--- config.mk ---
export PLATFORM = asap7
export DESIGN_NAME = ram_stream_reader_flat
export DESIGN_NICKNAME = d
export VERILOG_FILES = /design/src/rtl/ram_stream_reader_pkg.sv /design/src/rtl/ram_stream_reader_if.sv /design/src/rtl/ram_stream_reader_sync_fifo.sv /design/src/rtl/ram_stream_reader.sv /design/src/flat_wrapper.sv
export SDC_FILE = /design/constraint.sdc
export NUM_CORES = 1
export LEC_CHECK = 0
export BUFFER_PORTS_ARGS = -buffer_cell BUFx2_ASAP7_75t_R
export CORE_MARGIN = 0.5
export CORE_UTILIZATION = 35
export CORNER = TC
export CTS_CLUSTER_DIAMETER = 10
export DETAILED_ROUTE_END_ITERATION = 12
export SYNTH_ARGS = -nofsm -noshare
export SYNTH_HDL_FRONTEND = slang
export SYNTH_SLANG_ARGS = --single-unit
export TNS_END_PERCENT = 20
--- constraint.sdc ---
# times in ps, capacitances in fF
create_clock -name clk -period 750 [get_ports clk]
set_clock_uncertainty 10 [all_clocks]
set_input_delay 37.5 -clock clk [delete_from_list [all_inputs] [get_ports clk]]
set_output_delay 37.5 -clock clk [all_outputs]
set_load 3 [all_outputs]
--- src/rtl/ram_stream_reader_pkg.sv ---
// Shared types and helpers for the RAM read-side stream sequencer.
package ram_stream_reader_pkg;

  typedef enum logic [1:0] {
    IDLE  = 2'd0,
    ISSUE = 2'd1,
    DRAIN = 2'd2
  } rd_state_e;

  // Modulo increment that also wraps correctly for non-power-of-2 moduli.
  function automatic int unsigned wrap_inc(input int unsigned value, input int unsigned modulus);
    return (value + 1 >= modulus) ? 0 : value + 1;
  endfunction

endpackage

--- src/rtl/ram_stream_reader_if.sv ---
// Command, RAM read port and output stream of the reader, bundled as one interface.
interface ram_stream_reader_if #(
  parameter int DEPTH = 32,
  parameter int WIDTH = 32
);
  localparam int ADDR_LEN = $clog2(DEPTH);

  logic                cmd_valid;
  logic                cmd_ready;
  logic [ADDR_LEN-1:0] cmd_base;
  logic [ADDR_LEN:0]   cmd_len;
  logic                ram_valid_addr;
  logic [ADDR_LEN-1:0] ram_r_addr;
  logic [WIDTH-1:0]    ram_r_data;
  logic                m_valid;
  logic                m_ready;
  logic [WIDTH-1:0]    m_data;
  logic                m_last;
  logic                done;

  modport master (
    input  cmd_valid, cmd_base, cmd_len, ram_r_data, m_ready,
    output cmd_ready, ram_valid_addr, ram_r_addr, m_valid, m_data, m_last, done
  );

  modport slave (
    output cmd_valid, cmd_base, cmd_len, ram_r_data, m_ready,
    input  cmd_ready, ram_valid_addr, ram_r_addr, m_valid, m_data, m_last, done
  );
endinterface

--- src/rtl/ram_stream_reader_sync_fifo.sv ---
// Small synchronous FIFO with occupancy count; head entry is visible combinationally.
module sync_fifo #(
  parameter int WIDTH = 33,
  parameter int DEPTH = 2,
  localparam int CNT_W = $clog2(DEPTH + 1),
  localparam int PTR_W = (DEPTH > 1) ? $clog2(DEPTH) : 1
) (
  input  logic             clk,
  input  logic             rst_n,
  input  logic             i_push,
  input  logic [WIDTH-1:0] i_data,
  input  logic             i_pop,
  output logic [WIDTH-1:0] o_data,
  output logic             o_empty,
  output logic [CNT_W-1:0] o_count
);
  logic [WIDTH-1:0] r_mem [DEPTH];
  logic [PTR_W-1:0] r_wr_ptr;
  logic [PTR_W-1:0] r_rd_ptr;
  logic [CNT_W-1:0] r_count;

  function automatic logic [PTR_W-1:0] ptr_inc(input logic [PTR_W-1:0] p);
    return (p == PTR_W'(DEPTH - 1)) ? '0 : p + 1'b1;
  endfunction

  always_ff @(posedge clk) begin
    if (!rst_n) begin
      r_wr_ptr <= '0;
      r_rd_ptr <= '0;
      r_count  <= '0;
    end else begin
      if (i_push) r_wr_ptr <= ptr_inc(r_wr_ptr);
      if (i_pop)  r_rd_ptr <= ptr_inc(r_rd_ptr);
      case ({i_push, i_pop})
        2'b10:   r_count <= r_count + 1'b1;
        2'b01:   r_count <= r_count - 1'b1;
        default: r_count <= r_count;
      endcase
    end
  end

  // Storage is not reset; a push into a full FIFO only happens alongside a pop of the same slot.
  always_ff @(posedge clk) begin
    if (i_push) r_mem[r_wr_ptr] <= i_data;
  end

  assign o_data  = r_mem[r_rd_ptr];
  assign o_empty = (r_count == '0);
  assign o_count = r_count;

  a_no_overflow: assert property (@(posedge clk) disable iff (!rst_n)
    (i_push && !i_pop) |-> (r_count != CNT_W'(DEPTH)));
endmodule

--- src/rtl/ram_stream_reader.sv ---
// Turns a (base, length) command into RAM reads and a back-pressured word stream with last/done.
module ram_stream_reader
  import ram_stream_reader_pkg::*;
#(
  parameter int DEPTH      = 32,
  parameter int WIDTH      = 32,
  parameter int FIFO_DEPTH = 2
) (
  input logic               clk,
  input logic               rst_n,
  ram_stream_reader_if.master bus
);
  localparam int ADDR_LEN = $clog2(DEPTH);
  localparam int CNT_W    = $clog2(FIFO_DEPTH + 1);
  localparam int CRD_W    = CNT_W + 1;

  typedef struct packed {
    logic             last;
    logic [WIDTH-1:0] data;
  } beat_t;

  rd_state_e           r_state, w_state_next;
  logic [ADDR_LEN-1:0] r_addr, w_addr_next;
  logic [ADDR_LEN:0]   r_remaining, w_remaining_next;
  logic                r_inflight;
  logic                r_last_q;
  logic                r_done_zero;
  logic                w_issue;
  logic                w_tag_last;
  logic                w_accept;
  logic                w_pop;
  logic                w_fifo_empty;
  logic [CNT_W-1:0]    w_fifo_count;
  logic [CRD_W-1:0]    w_credit;
  beat_t               w_push_beat;
  beat_t               w_head_beat;

  assign w_accept = bus.cmd_valid && bus.cmd_ready;
  assign w_pop    = !w_fifo_empty && bus.m_ready;
  // Slots already committed: buffered words plus the read in flight, less the word leaving now.
  assign w_credit = CRD_W'(w_fifo_count) + CRD_W'(r_inflight) - CRD_W'(w_pop);

  always_ff @(posedge clk) begin
    if (!rst_n) begin
      r_state     <= IDLE;
      r_addr      <= '0;
      r_remaining <= '0;
      r_inflight  <= 1'b0;
      r_last_q    <= 1'b0;
      r_done_zero <= 1'b0;
    end else begin
      r_state     <= w_state_next;
      r_addr      <= w_addr_next;
      r_remaining <= w_remaining_next;
      r_inflight  <= w_issue;
      r_last_q    <= w_tag_last;
      r_done_zero <= w_accept && (bus.cmd_len == '0);
    end
  end

  always_comb begin
    w_state_next     = r_state;
    w_addr_next      = r_addr;
    w_remaining_next = r_remaining;
    w_issue          = 1'b0;
    w_tag_last       = 1'b0;
    case (r_state)
      IDLE: begin
        if (w_accept && (bus.cmd_len != '0)) begin
          w_addr_next      = bus.cmd_base;
          w_remaining_next = bus.cmd_len;
          w_state_next     = ISSUE;
        end
      end
      ISSUE: begin
        if (w_credit < CRD_W'(FIFO_DEPTH)) begin
          w_issue          = 1'b1;
          w_addr_next      = ADDR_LEN'(wrap_inc(32'(r_addr), 32'(DEPTH)));
          w_remaining_next = r_remaining - 1'b1;
          if (r_remaining == (ADDR_LEN + 1)'(1)) begin
            w_tag_last   = 1'b1;
            w_state_next = DRAIN;
          end
        end
      end
      DRAIN: begin
        if (w_pop && w_head_beat.last) w_state_next = IDLE;
      end
      default: w_state_next = IDLE;
    endcase
  end

  assign w_push_beat = '{last: r_last_q, data: bus.ram_r_data};

  sync_fifo #(
    .WIDTH (WIDTH + 1),
    .DEPTH (FIFO_DEPTH)
  ) u_fifo (
    .clk     (clk),
    .rst_n   (rst_n),
    .i_push  (r_inflight),
    .i_data  (w_push_beat),
    .i_pop   (w_pop),
    .o_data  (w_head_beat),
    .o_empty (w_fifo_empty),
    .o_count (w_fifo_count)
  );

  assign bus.cmd_ready      = rst_n && (r_state == IDLE);
  assign bus.ram_valid_addr = w_issue;
  assign bus.ram_r_addr     = r_addr;
  assign bus.m_valid        = !w_fifo_empty;
  assign bus.m_data         = w_head_beat.data;
  assign bus.m_last         = !w_fifo_empty && w_head_beat.last;
  assign bus.done           = r_done_zero || (w_pop && w_head_beat.last && (r_state == DRAIN));

  a_len_legal: assert property (@(posedge clk) disable iff (!rst_n)
    w_accept |-> (bus.cmd_len <= (ADDR_LEN + 1)'(DEPTH)));
endmodule

--- src/flat_wrapper.sv ---
// flat-port wrapper written by rule: the top's interface ports become plain ports
module ram_stream_reader_flat import ram_stream_reader_pkg::*;
#(
  parameter int DEPTH      = 32,
  parameter int WIDTH      = 32,
  parameter int FIFO_DEPTH = 2
)
  (clk, rst_n, bus_cmd_valid, bus_cmd_base, bus_cmd_len, bus_ram_r_data, bus_m_ready, bus_cmd_ready, bus_ram_valid_addr, bus_ram_r_addr, bus_m_valid, bus_m_data, bus_m_last, bus_done);
  ram_stream_reader_if #(.DEPTH(DEPTH), .WIDTH(WIDTH)) bus_i ();
  input logic clk;
  input logic rst_n;
  input wire logic [$bits(bus_i.cmd_valid)-1:0] bus_cmd_valid;
  input wire logic [$bits(bus_i.cmd_base)-1:0] bus_cmd_base;
  input wire logic [$bits(bus_i.cmd_len)-1:0] bus_cmd_len;
  input wire logic [$bits(bus_i.ram_r_data)-1:0] bus_ram_r_data;
  input wire logic [$bits(bus_i.m_ready)-1:0] bus_m_ready;
  output wire logic [$bits(bus_i.cmd_ready)-1:0] bus_cmd_ready;
  output wire logic [$bits(bus_i.ram_valid_addr)-1:0] bus_ram_valid_addr;
  output wire logic [$bits(bus_i.ram_r_addr)-1:0] bus_ram_r_addr;
  output wire logic [$bits(bus_i.m_valid)-1:0] bus_m_valid;
  output wire logic [$bits(bus_i.m_data)-1:0] bus_m_data;
  output wire logic [$bits(bus_i.m_last)-1:0] bus_m_last;
  output wire logic [$bits(bus_i.done)-1:0] bus_done;
  assign bus_i.cmd_valid = bus_cmd_valid;
  assign bus_i.cmd_base = bus_cmd_base;
  assign bus_i.cmd_len = bus_cmd_len;
  assign bus_i.ram_r_data = bus_ram_r_data;
  assign bus_i.m_ready = bus_m_ready;
  assign bus_cmd_ready = bus_i.cmd_ready;
  assign bus_ram_valid_addr = bus_i.ram_valid_addr;
  assign bus_ram_r_addr = bus_i.ram_r_addr;
  assign bus_m_valid = bus_i.m_valid;
  assign bus_m_data = bus_i.m_data;
  assign bus_m_last = bus_i.m_last;
  assign bus_done = bus_i.done;
  ram_stream_reader #(.DEPTH(DEPTH), .WIDTH(WIDTH), .FIFO_DEPTH(FIFO_DEPTH)) u_core (.clk(clk), .rst_n(rst_n), .bus(bus_i));
endmodule
==> results of run 1 <==
[state kept, by name, summed over array words and instances (netlist names), named ones only]
register / cells
u_core.r_inflight: 1
u_core.bus.ram_r_addr: 5
u_core.u_fifo.r_rd_ptr: 1
u_core.r_remaining: 6
u_core.r_done_zero: 1
u_core.u_fifo.r_mem: 66
u_core.u_fifo.o_count: 2
u_core.r_state: 2
u_core.r_last_q: 1
u_core.u_fifo.r_wr_ptr: 1
[placed cells by master (no fill, tap or decap), types with 7 or more instances in the layout]
cell / n
AND2x2: 16
AND3x1: 9
AND4x1: 7
AO21x1: 82
BUFx2: 153
BUFx4: 9
DFFHQNx1: 86
INVx1: 47
NAND2x1: 41
NOR2x1: 68
OA211x2: 7
OA21x2: 46
[critical path, cell delays in order, from the launching register on]
cell	delay (ps)
DFFHQNx2	67
BUFx3	78
NAND2x1	34
OA21x2	26
BUFx2	24
[cells in the mapped netlist]
cell      instances  area (µm²)
OA21x2           46        4.69
AO32x1            4       0.467
DFFHQNx1         87        25.4
AND4x1            7       0.714
OR4x1             4       0.408
XNOR2x2           3       0.481
BUFx2            26        1.90
INVx1            47        2.06
AOI211x1          2       0.350
AO21x1           82        7.17
OR3x1             4       0.350
OAI21x1           2       0.233
AOI21x1           3       0.350
NAND2x1          41        3.59
BUFx3             3       0.262
NAND2x2           1       0.146
AND2x2           16        1.40
NOR2x1           68        5.95
OR2x2             2       0.175
BUFx6f            2       0.292
AND3x1            9       0.787
INVx2             1      0.0583
OA211x2           7       0.816
AO21x2            1       0.102
[worst paths after layout]
check	startpoint	end	slack (ps)	depth (start not counted)
setup / recovery	register	bus_m_data[28]	388	4
hold / removal	bus_ram_r_data[13]	u_core.u_fifo.r_mem[0][13]$_DFFE_PP_	3	3
setup reg to reg	u_core.r_inflight$_SDFF_PN0_	u_core.u_fifo.r_mem[0][15]$_DFFE_PP_	425	5
hold reg to reg	u_core.r_last_q$_SDFF_PN0_	u_core.u_fifo.r_mem[0][32]$_DFFE_PP_	56	2
[routing by layer]
metal / routed length, µm / track usage, %
M2: 448 / 15.7
M3: 481 / 13.3
M4: 87 / 2.65
M5: 30 / 2.40
M6: 0 / 0
M7: 0 / 0
[cell type report]
cell class                 count  area share [%]
inverter                      48            2.94
timing repair buffer         156            15.9
clock inverter                 2           0.263
tap                           94            3.81
clock buffer                  14            2.66
sequential                    87            35.3
multi-input combinational    302            39.2
[cell families (layout without fill, tap and decap cells)]
kind of cell | count (synthesis) | count (layout) | synth area share, %
AND/OR/NAND/NOR | 152 | 152 | 23.3
AO/OA/AOI/OAI | 147 | 147 | 24.4
flip-flops | 87 | 87 | 43.7
buffers and inverters | 79 | 220 | 7.85
XOR/XNOR | 3 | 3 | 0.828
[power by group]
part           internal [mW]  switching, mW  leakage, nW
sequential             0.216         0.0344         19.8
combinational          0.114         0.0886         37.3
clock                 0.0492         0.0483         2.74
[what timing repair did]
| action | CTS | global route |
|---|---|---|
| setup buffers | 0 | 0 |
| endpoints found under the hold margin | 64 | 1 |
| hold buffers | 64 | 1 |
==> results.cfg, run 1 <==
[timing]
finalCritPeriodShare_pct = 48.2
tightest_slew_ps = 234
hold_ws_ps = 3.41
setup_violations = 0
slew_viol_final = 0
fmax_ghz = 2.77
slew_headroom_pct = 26.9
layout_setup_ws_ps = 388
rsz0062_at_grt = no
fin_setup_tns_ps = 0
period_minus_slack_ps = 362
hold_viol = 0

[placement]
placedCellCount = 622
port_buffers = 88
hpwl_um = 705
placed_cell_area_um2 = 65.1
dp_slack_ps = 435
gp_congestion = 0.541

[layout]
multi_input_area_um2 = 28.2
final_cell_area_um2 = 71.9
n_fill_cell = 863
nets = 651
stdcell_count = 703
drive_gt1_share_pct = 41.1
syn_to_final_growth_pct = 23.8
diodes = 0
final_util_pct = 44.3
seq_area_um2 = 25.4

[pwr]
power_density_nw_per_um2 = 7650
vdd_drop_max_mv = 1.48
power_leakage_nw = 59.8
power.total_mw = 0.550

[synthesis]
synth_nets = 515
avgSynthCellArea_um2 = 0.124
ys_types = 24
ys_warn_count = 1
ys_seq_area_share_pct = 43.7
mappedNetlistArea_um2 = 58.1
synth-seq-cells = 87
syn_inst = 468

[die]
core-area_um2 = 162
num_io_pins = 89
die_area_um2 = 193
start_util_pct = 35.8
die_w_um = 13.9
num_rows = 47
die_h_um = 13.9

[drt]
drt_iter0_drc = 102
via_count = 4219
detail-route-antenna-nets = 0
drc = 0
wl_per_cell_um = 1.49
wl_um = 1050
first_pass_iters = 3
routed_via_density = 6.00

[setup_path]
cp_max_fo = 64
critPathKind = register to primary output
cp.arrival_ps = 314
end_kind = primary output
crit_required_ps = 703
startpoint_type = register

[status]
outcome = completed

[grt]
gr-total-overflow = 0
grt_pass1_vias = 4125
track_usage_pct = 6.96
grt_max_degree = 66
grt_pass1_wl_um = 1780

[flow_run]
maxCapViolations = 0

[clock_tree]
clk_pin_slew_ps = 26
cts.sinks = 87
cts_buffers = 9
clk_latency_ps = 65
cts_resized = 0
cts-root-buf = BUFx4
htree_levels = 3
clock_path_buffers = 2
cts_tree = built

[min_path]
hold_class = input pin to register
Note: power is estimated with default switching activity, not from simulation.
==> run 2, diff against run 1 <==
- ABC_AREA: unset -> 1
- clock period: 750 -> 310 ps (I/O delays scaled with it)
==> run 2 against run 1 <==
  * Flip-flop and latch count stayed put
  * Core utilization is 1.5 points higher
  * Routed wire length is 18% higher
  * Cell count is 16% higher
  * Global-route usage is 0.68 points higher
  * Sequential share of layout area is 3.8 points lower
  * Non-clock buffer count is 65 higher
  * Combinational power is 85% higher
  * Synthesized cell count is 9.0% higher
  * Critical path depth stayed put
  * Total power is 90% higher
  * Clock-buffer cell count is 3 lower
  * Critical path type unchanged
  * Largest cell class unchanged
  * Largest power group unchanged
==> results.cfg, run 2 <==
[timing]
slew_viol_final = 0
fmax_ghz = 3.40
slew_headroom_pct = 49.3
rsz0062_at_grt = no
setup_violations = 0
layout_setup_ws_ps = 16.1
period_minus_slack_ps = 294
tightest_slew_ps = 162
finalCritPeriodShare_pct = 94.8
hold_viol = 0
fin_setup_tns_ps = 0

[clock_tree]
clk_latency_ps = 65
cts.sinks = 87
clock_path_buffers = 2
cts_tree = built
cts_buffers = 9
clk_pin_slew_ps = 27
htree_levels = 3
cts-root-buf = BUFx4

[layout]
drive_gt1_share_pct = 37.1
final_cell_area_um2 = 80.6
nets = 757
seq_area_um2 = 25.4
n_fill_cell = 928
final_common_cell = BUFx2
regMostFlops = u_core.u_fifo.r_mem
syn_to_final_growth_pct = 29.5
final_util_pct = 45.8
stdcell_count = 812
multi_input_area_um2 = 31.6
layout_common_cells = BUFx2 (208), AO21x1 (110), DFFHQNx1 (86)
largest_register_ffs = 66
diodes = 0

[die]
die_h_um = 14.3
die_w_um = 14.3
core-area_um2 = 176
die_area_um2 = 205
num_io_pins = 89
start_util_pct = 35.4
num_rows = 49

[synthesis]
synthTopCellsByCount = AO21x1 (110), DFFHQNx1 (87), NOR2x1 (80)
synth_top_area_share_pct = 40.8
yosysMostFrequentCell = AO21x1
ys_warn_count = 1
yosysTopAreaCell = DFFHQNx1
mappedNetlistArea_um2 = 62.2
synth_nets = 557
ys_seq_area_share_pct = 40.8
synth-seq-cells = 87
syn_inst = 510
ys_types = 23
yosys-top-cells-area = DFFHQNx1 (41%), AO21x1 (15%), NOR2x1 (11%), AND3x1 (5.8%), INVx1 (4.1%)
synth-async-reset-ratio_pct = 0
avgSynthCellArea_um2 = 0.122
synthFlopType = DFFHQNx1

[setup_path]
end_kind = primary output
cp.arrival_ps = 268
cp_max_fo = 64
worstRegToRegCells = 8
r2r-start = u_core.u_fifo.o_count[0]$_SDFFE_PN0P_
crit_required_ps = 285
critPathKind = register to primary output
startpoint_type = register
r2r_slack_ps = 29
worstReg2RegEnd = u_core.r_remaining[2]$_SDFFE_PN0P_

[drt]
drc = 0
detail-route-antenna-nets = 0
wl_per_cell_um = 1.52
wl_m4_um = 77
wl_um = 1240
first_pass_iters = 4
drt_iter0_drc = 81
via_count = 4883
routed_via_density = 6.01
wl_m2_um = 487
route.m3.wl_um = 634

[min_path]
holdPathEnd = u_core.r_remaining[1]$_SDFFE_PN0P_
min_path_cells = 5
min_from = bus_cmd_len[1]
hold_class = input pin to register

[grt]
grt_pass1_wl_um = 2100
gr-total-overflow = 0
grt_max_degree = 66
grt_pass1_vias = 4930
track_usage_pct = 7.64

[pwr]
vdd_drop_max_mv = 3.13
power_density_nw_per_um2 = 13000
power_leakage_nw = 71.2

[placement]
placed_cell_area_um2 = 70.0
dp_slack_ps = 38.3
gp_congestion = 0.527
hpwl_um = 800
port_buffers = 88
placedCellCount = 674

[flow_run]
maxCapViolations = 0

[status]
outcome = completed
==> run 2: worst max path at each step <==
stage,cells after the start,to
after global placement,7,u_core.r_state[0]$_SDFFE_PN0P_
after detailed placement,7,u_core.r_remaining[1]$_SDFFE_PN0P_
final,4,bus_m_data[31]
after CTS,7,bus_done
after floorplan,7,u_core.bus.ram_r_addr[2]$_SDFFE_PN0P_
after global routing,5,bus_ram_valid_addr
==> run 2: logic make-up after synthesis <==
logic type,Yosys count,share of synthesized area (%)
AO/OA/AOI/OAI,159,24.9
XOR/XNOR,4,1.03
buffers and inverters,93,8.41
flip-flops,87,40.8
AND/OR/NAND/NOR,167,24.9
==> run 2: metrics by stage <==
stage	power, mW	hold slack [ps]
after floorplan	0.753	13.7
after global placement	0.830	32.0
after detailed placement	0.834	32.2
after CTS	1.05	0.846
after global routing	1.08	0.181
final	1.04	3.21
==> run 2: final cells by class <==
cell class / instances / share of cell area (%)
tap: 98 / 3.55
multi-input combinational: 330 / 39.3
inverter: 61 / 3.38
sequential: 87 / 31.5
clock buffer: 11 / 1.38
timing repair buffer: 221 / 20.5
clock inverter: 4 / 0.471
==> run 2: timing repair <==
action,CTS,global route
setup buffers,2,2
setup endpoints to repair,1,15
resized for setup,0,4
pin swaps,0,1
hold buffers,119,0
hold endpoints to repair,84,0
==> run 2: routing by layer <==
metal | vias up | part of all wire (%) | GRT usage, %
M1 | 2054 | - | -
M6 | 0 | 0 | 0
M2 | 2552 | 39 | 16.6
M3 | 221 | 51 | 16.2
M7 | - | 0 | 0
M4 | 56 | 6.2 | 1.70
M5 | 0 | 3.0 | 2.40
==> run 2: critical path: stages (launching register included) <==
cell and delay [ps]:
DFFHQNx2 66, BUFx10 41, NOR2x1 21, AO21x1 28
BUFx2 26
==> run 2: power by group <==
group | switching, mW | internal [mW] | total [mW]
Sequential | 0.0341 | 0.449 | 0.483
Clock | 0.116 | 0.0689 | 0.185
Combinational | 0.189 | 0.187 | 0.376
Total | 0.338 | 0.705 | 1.04
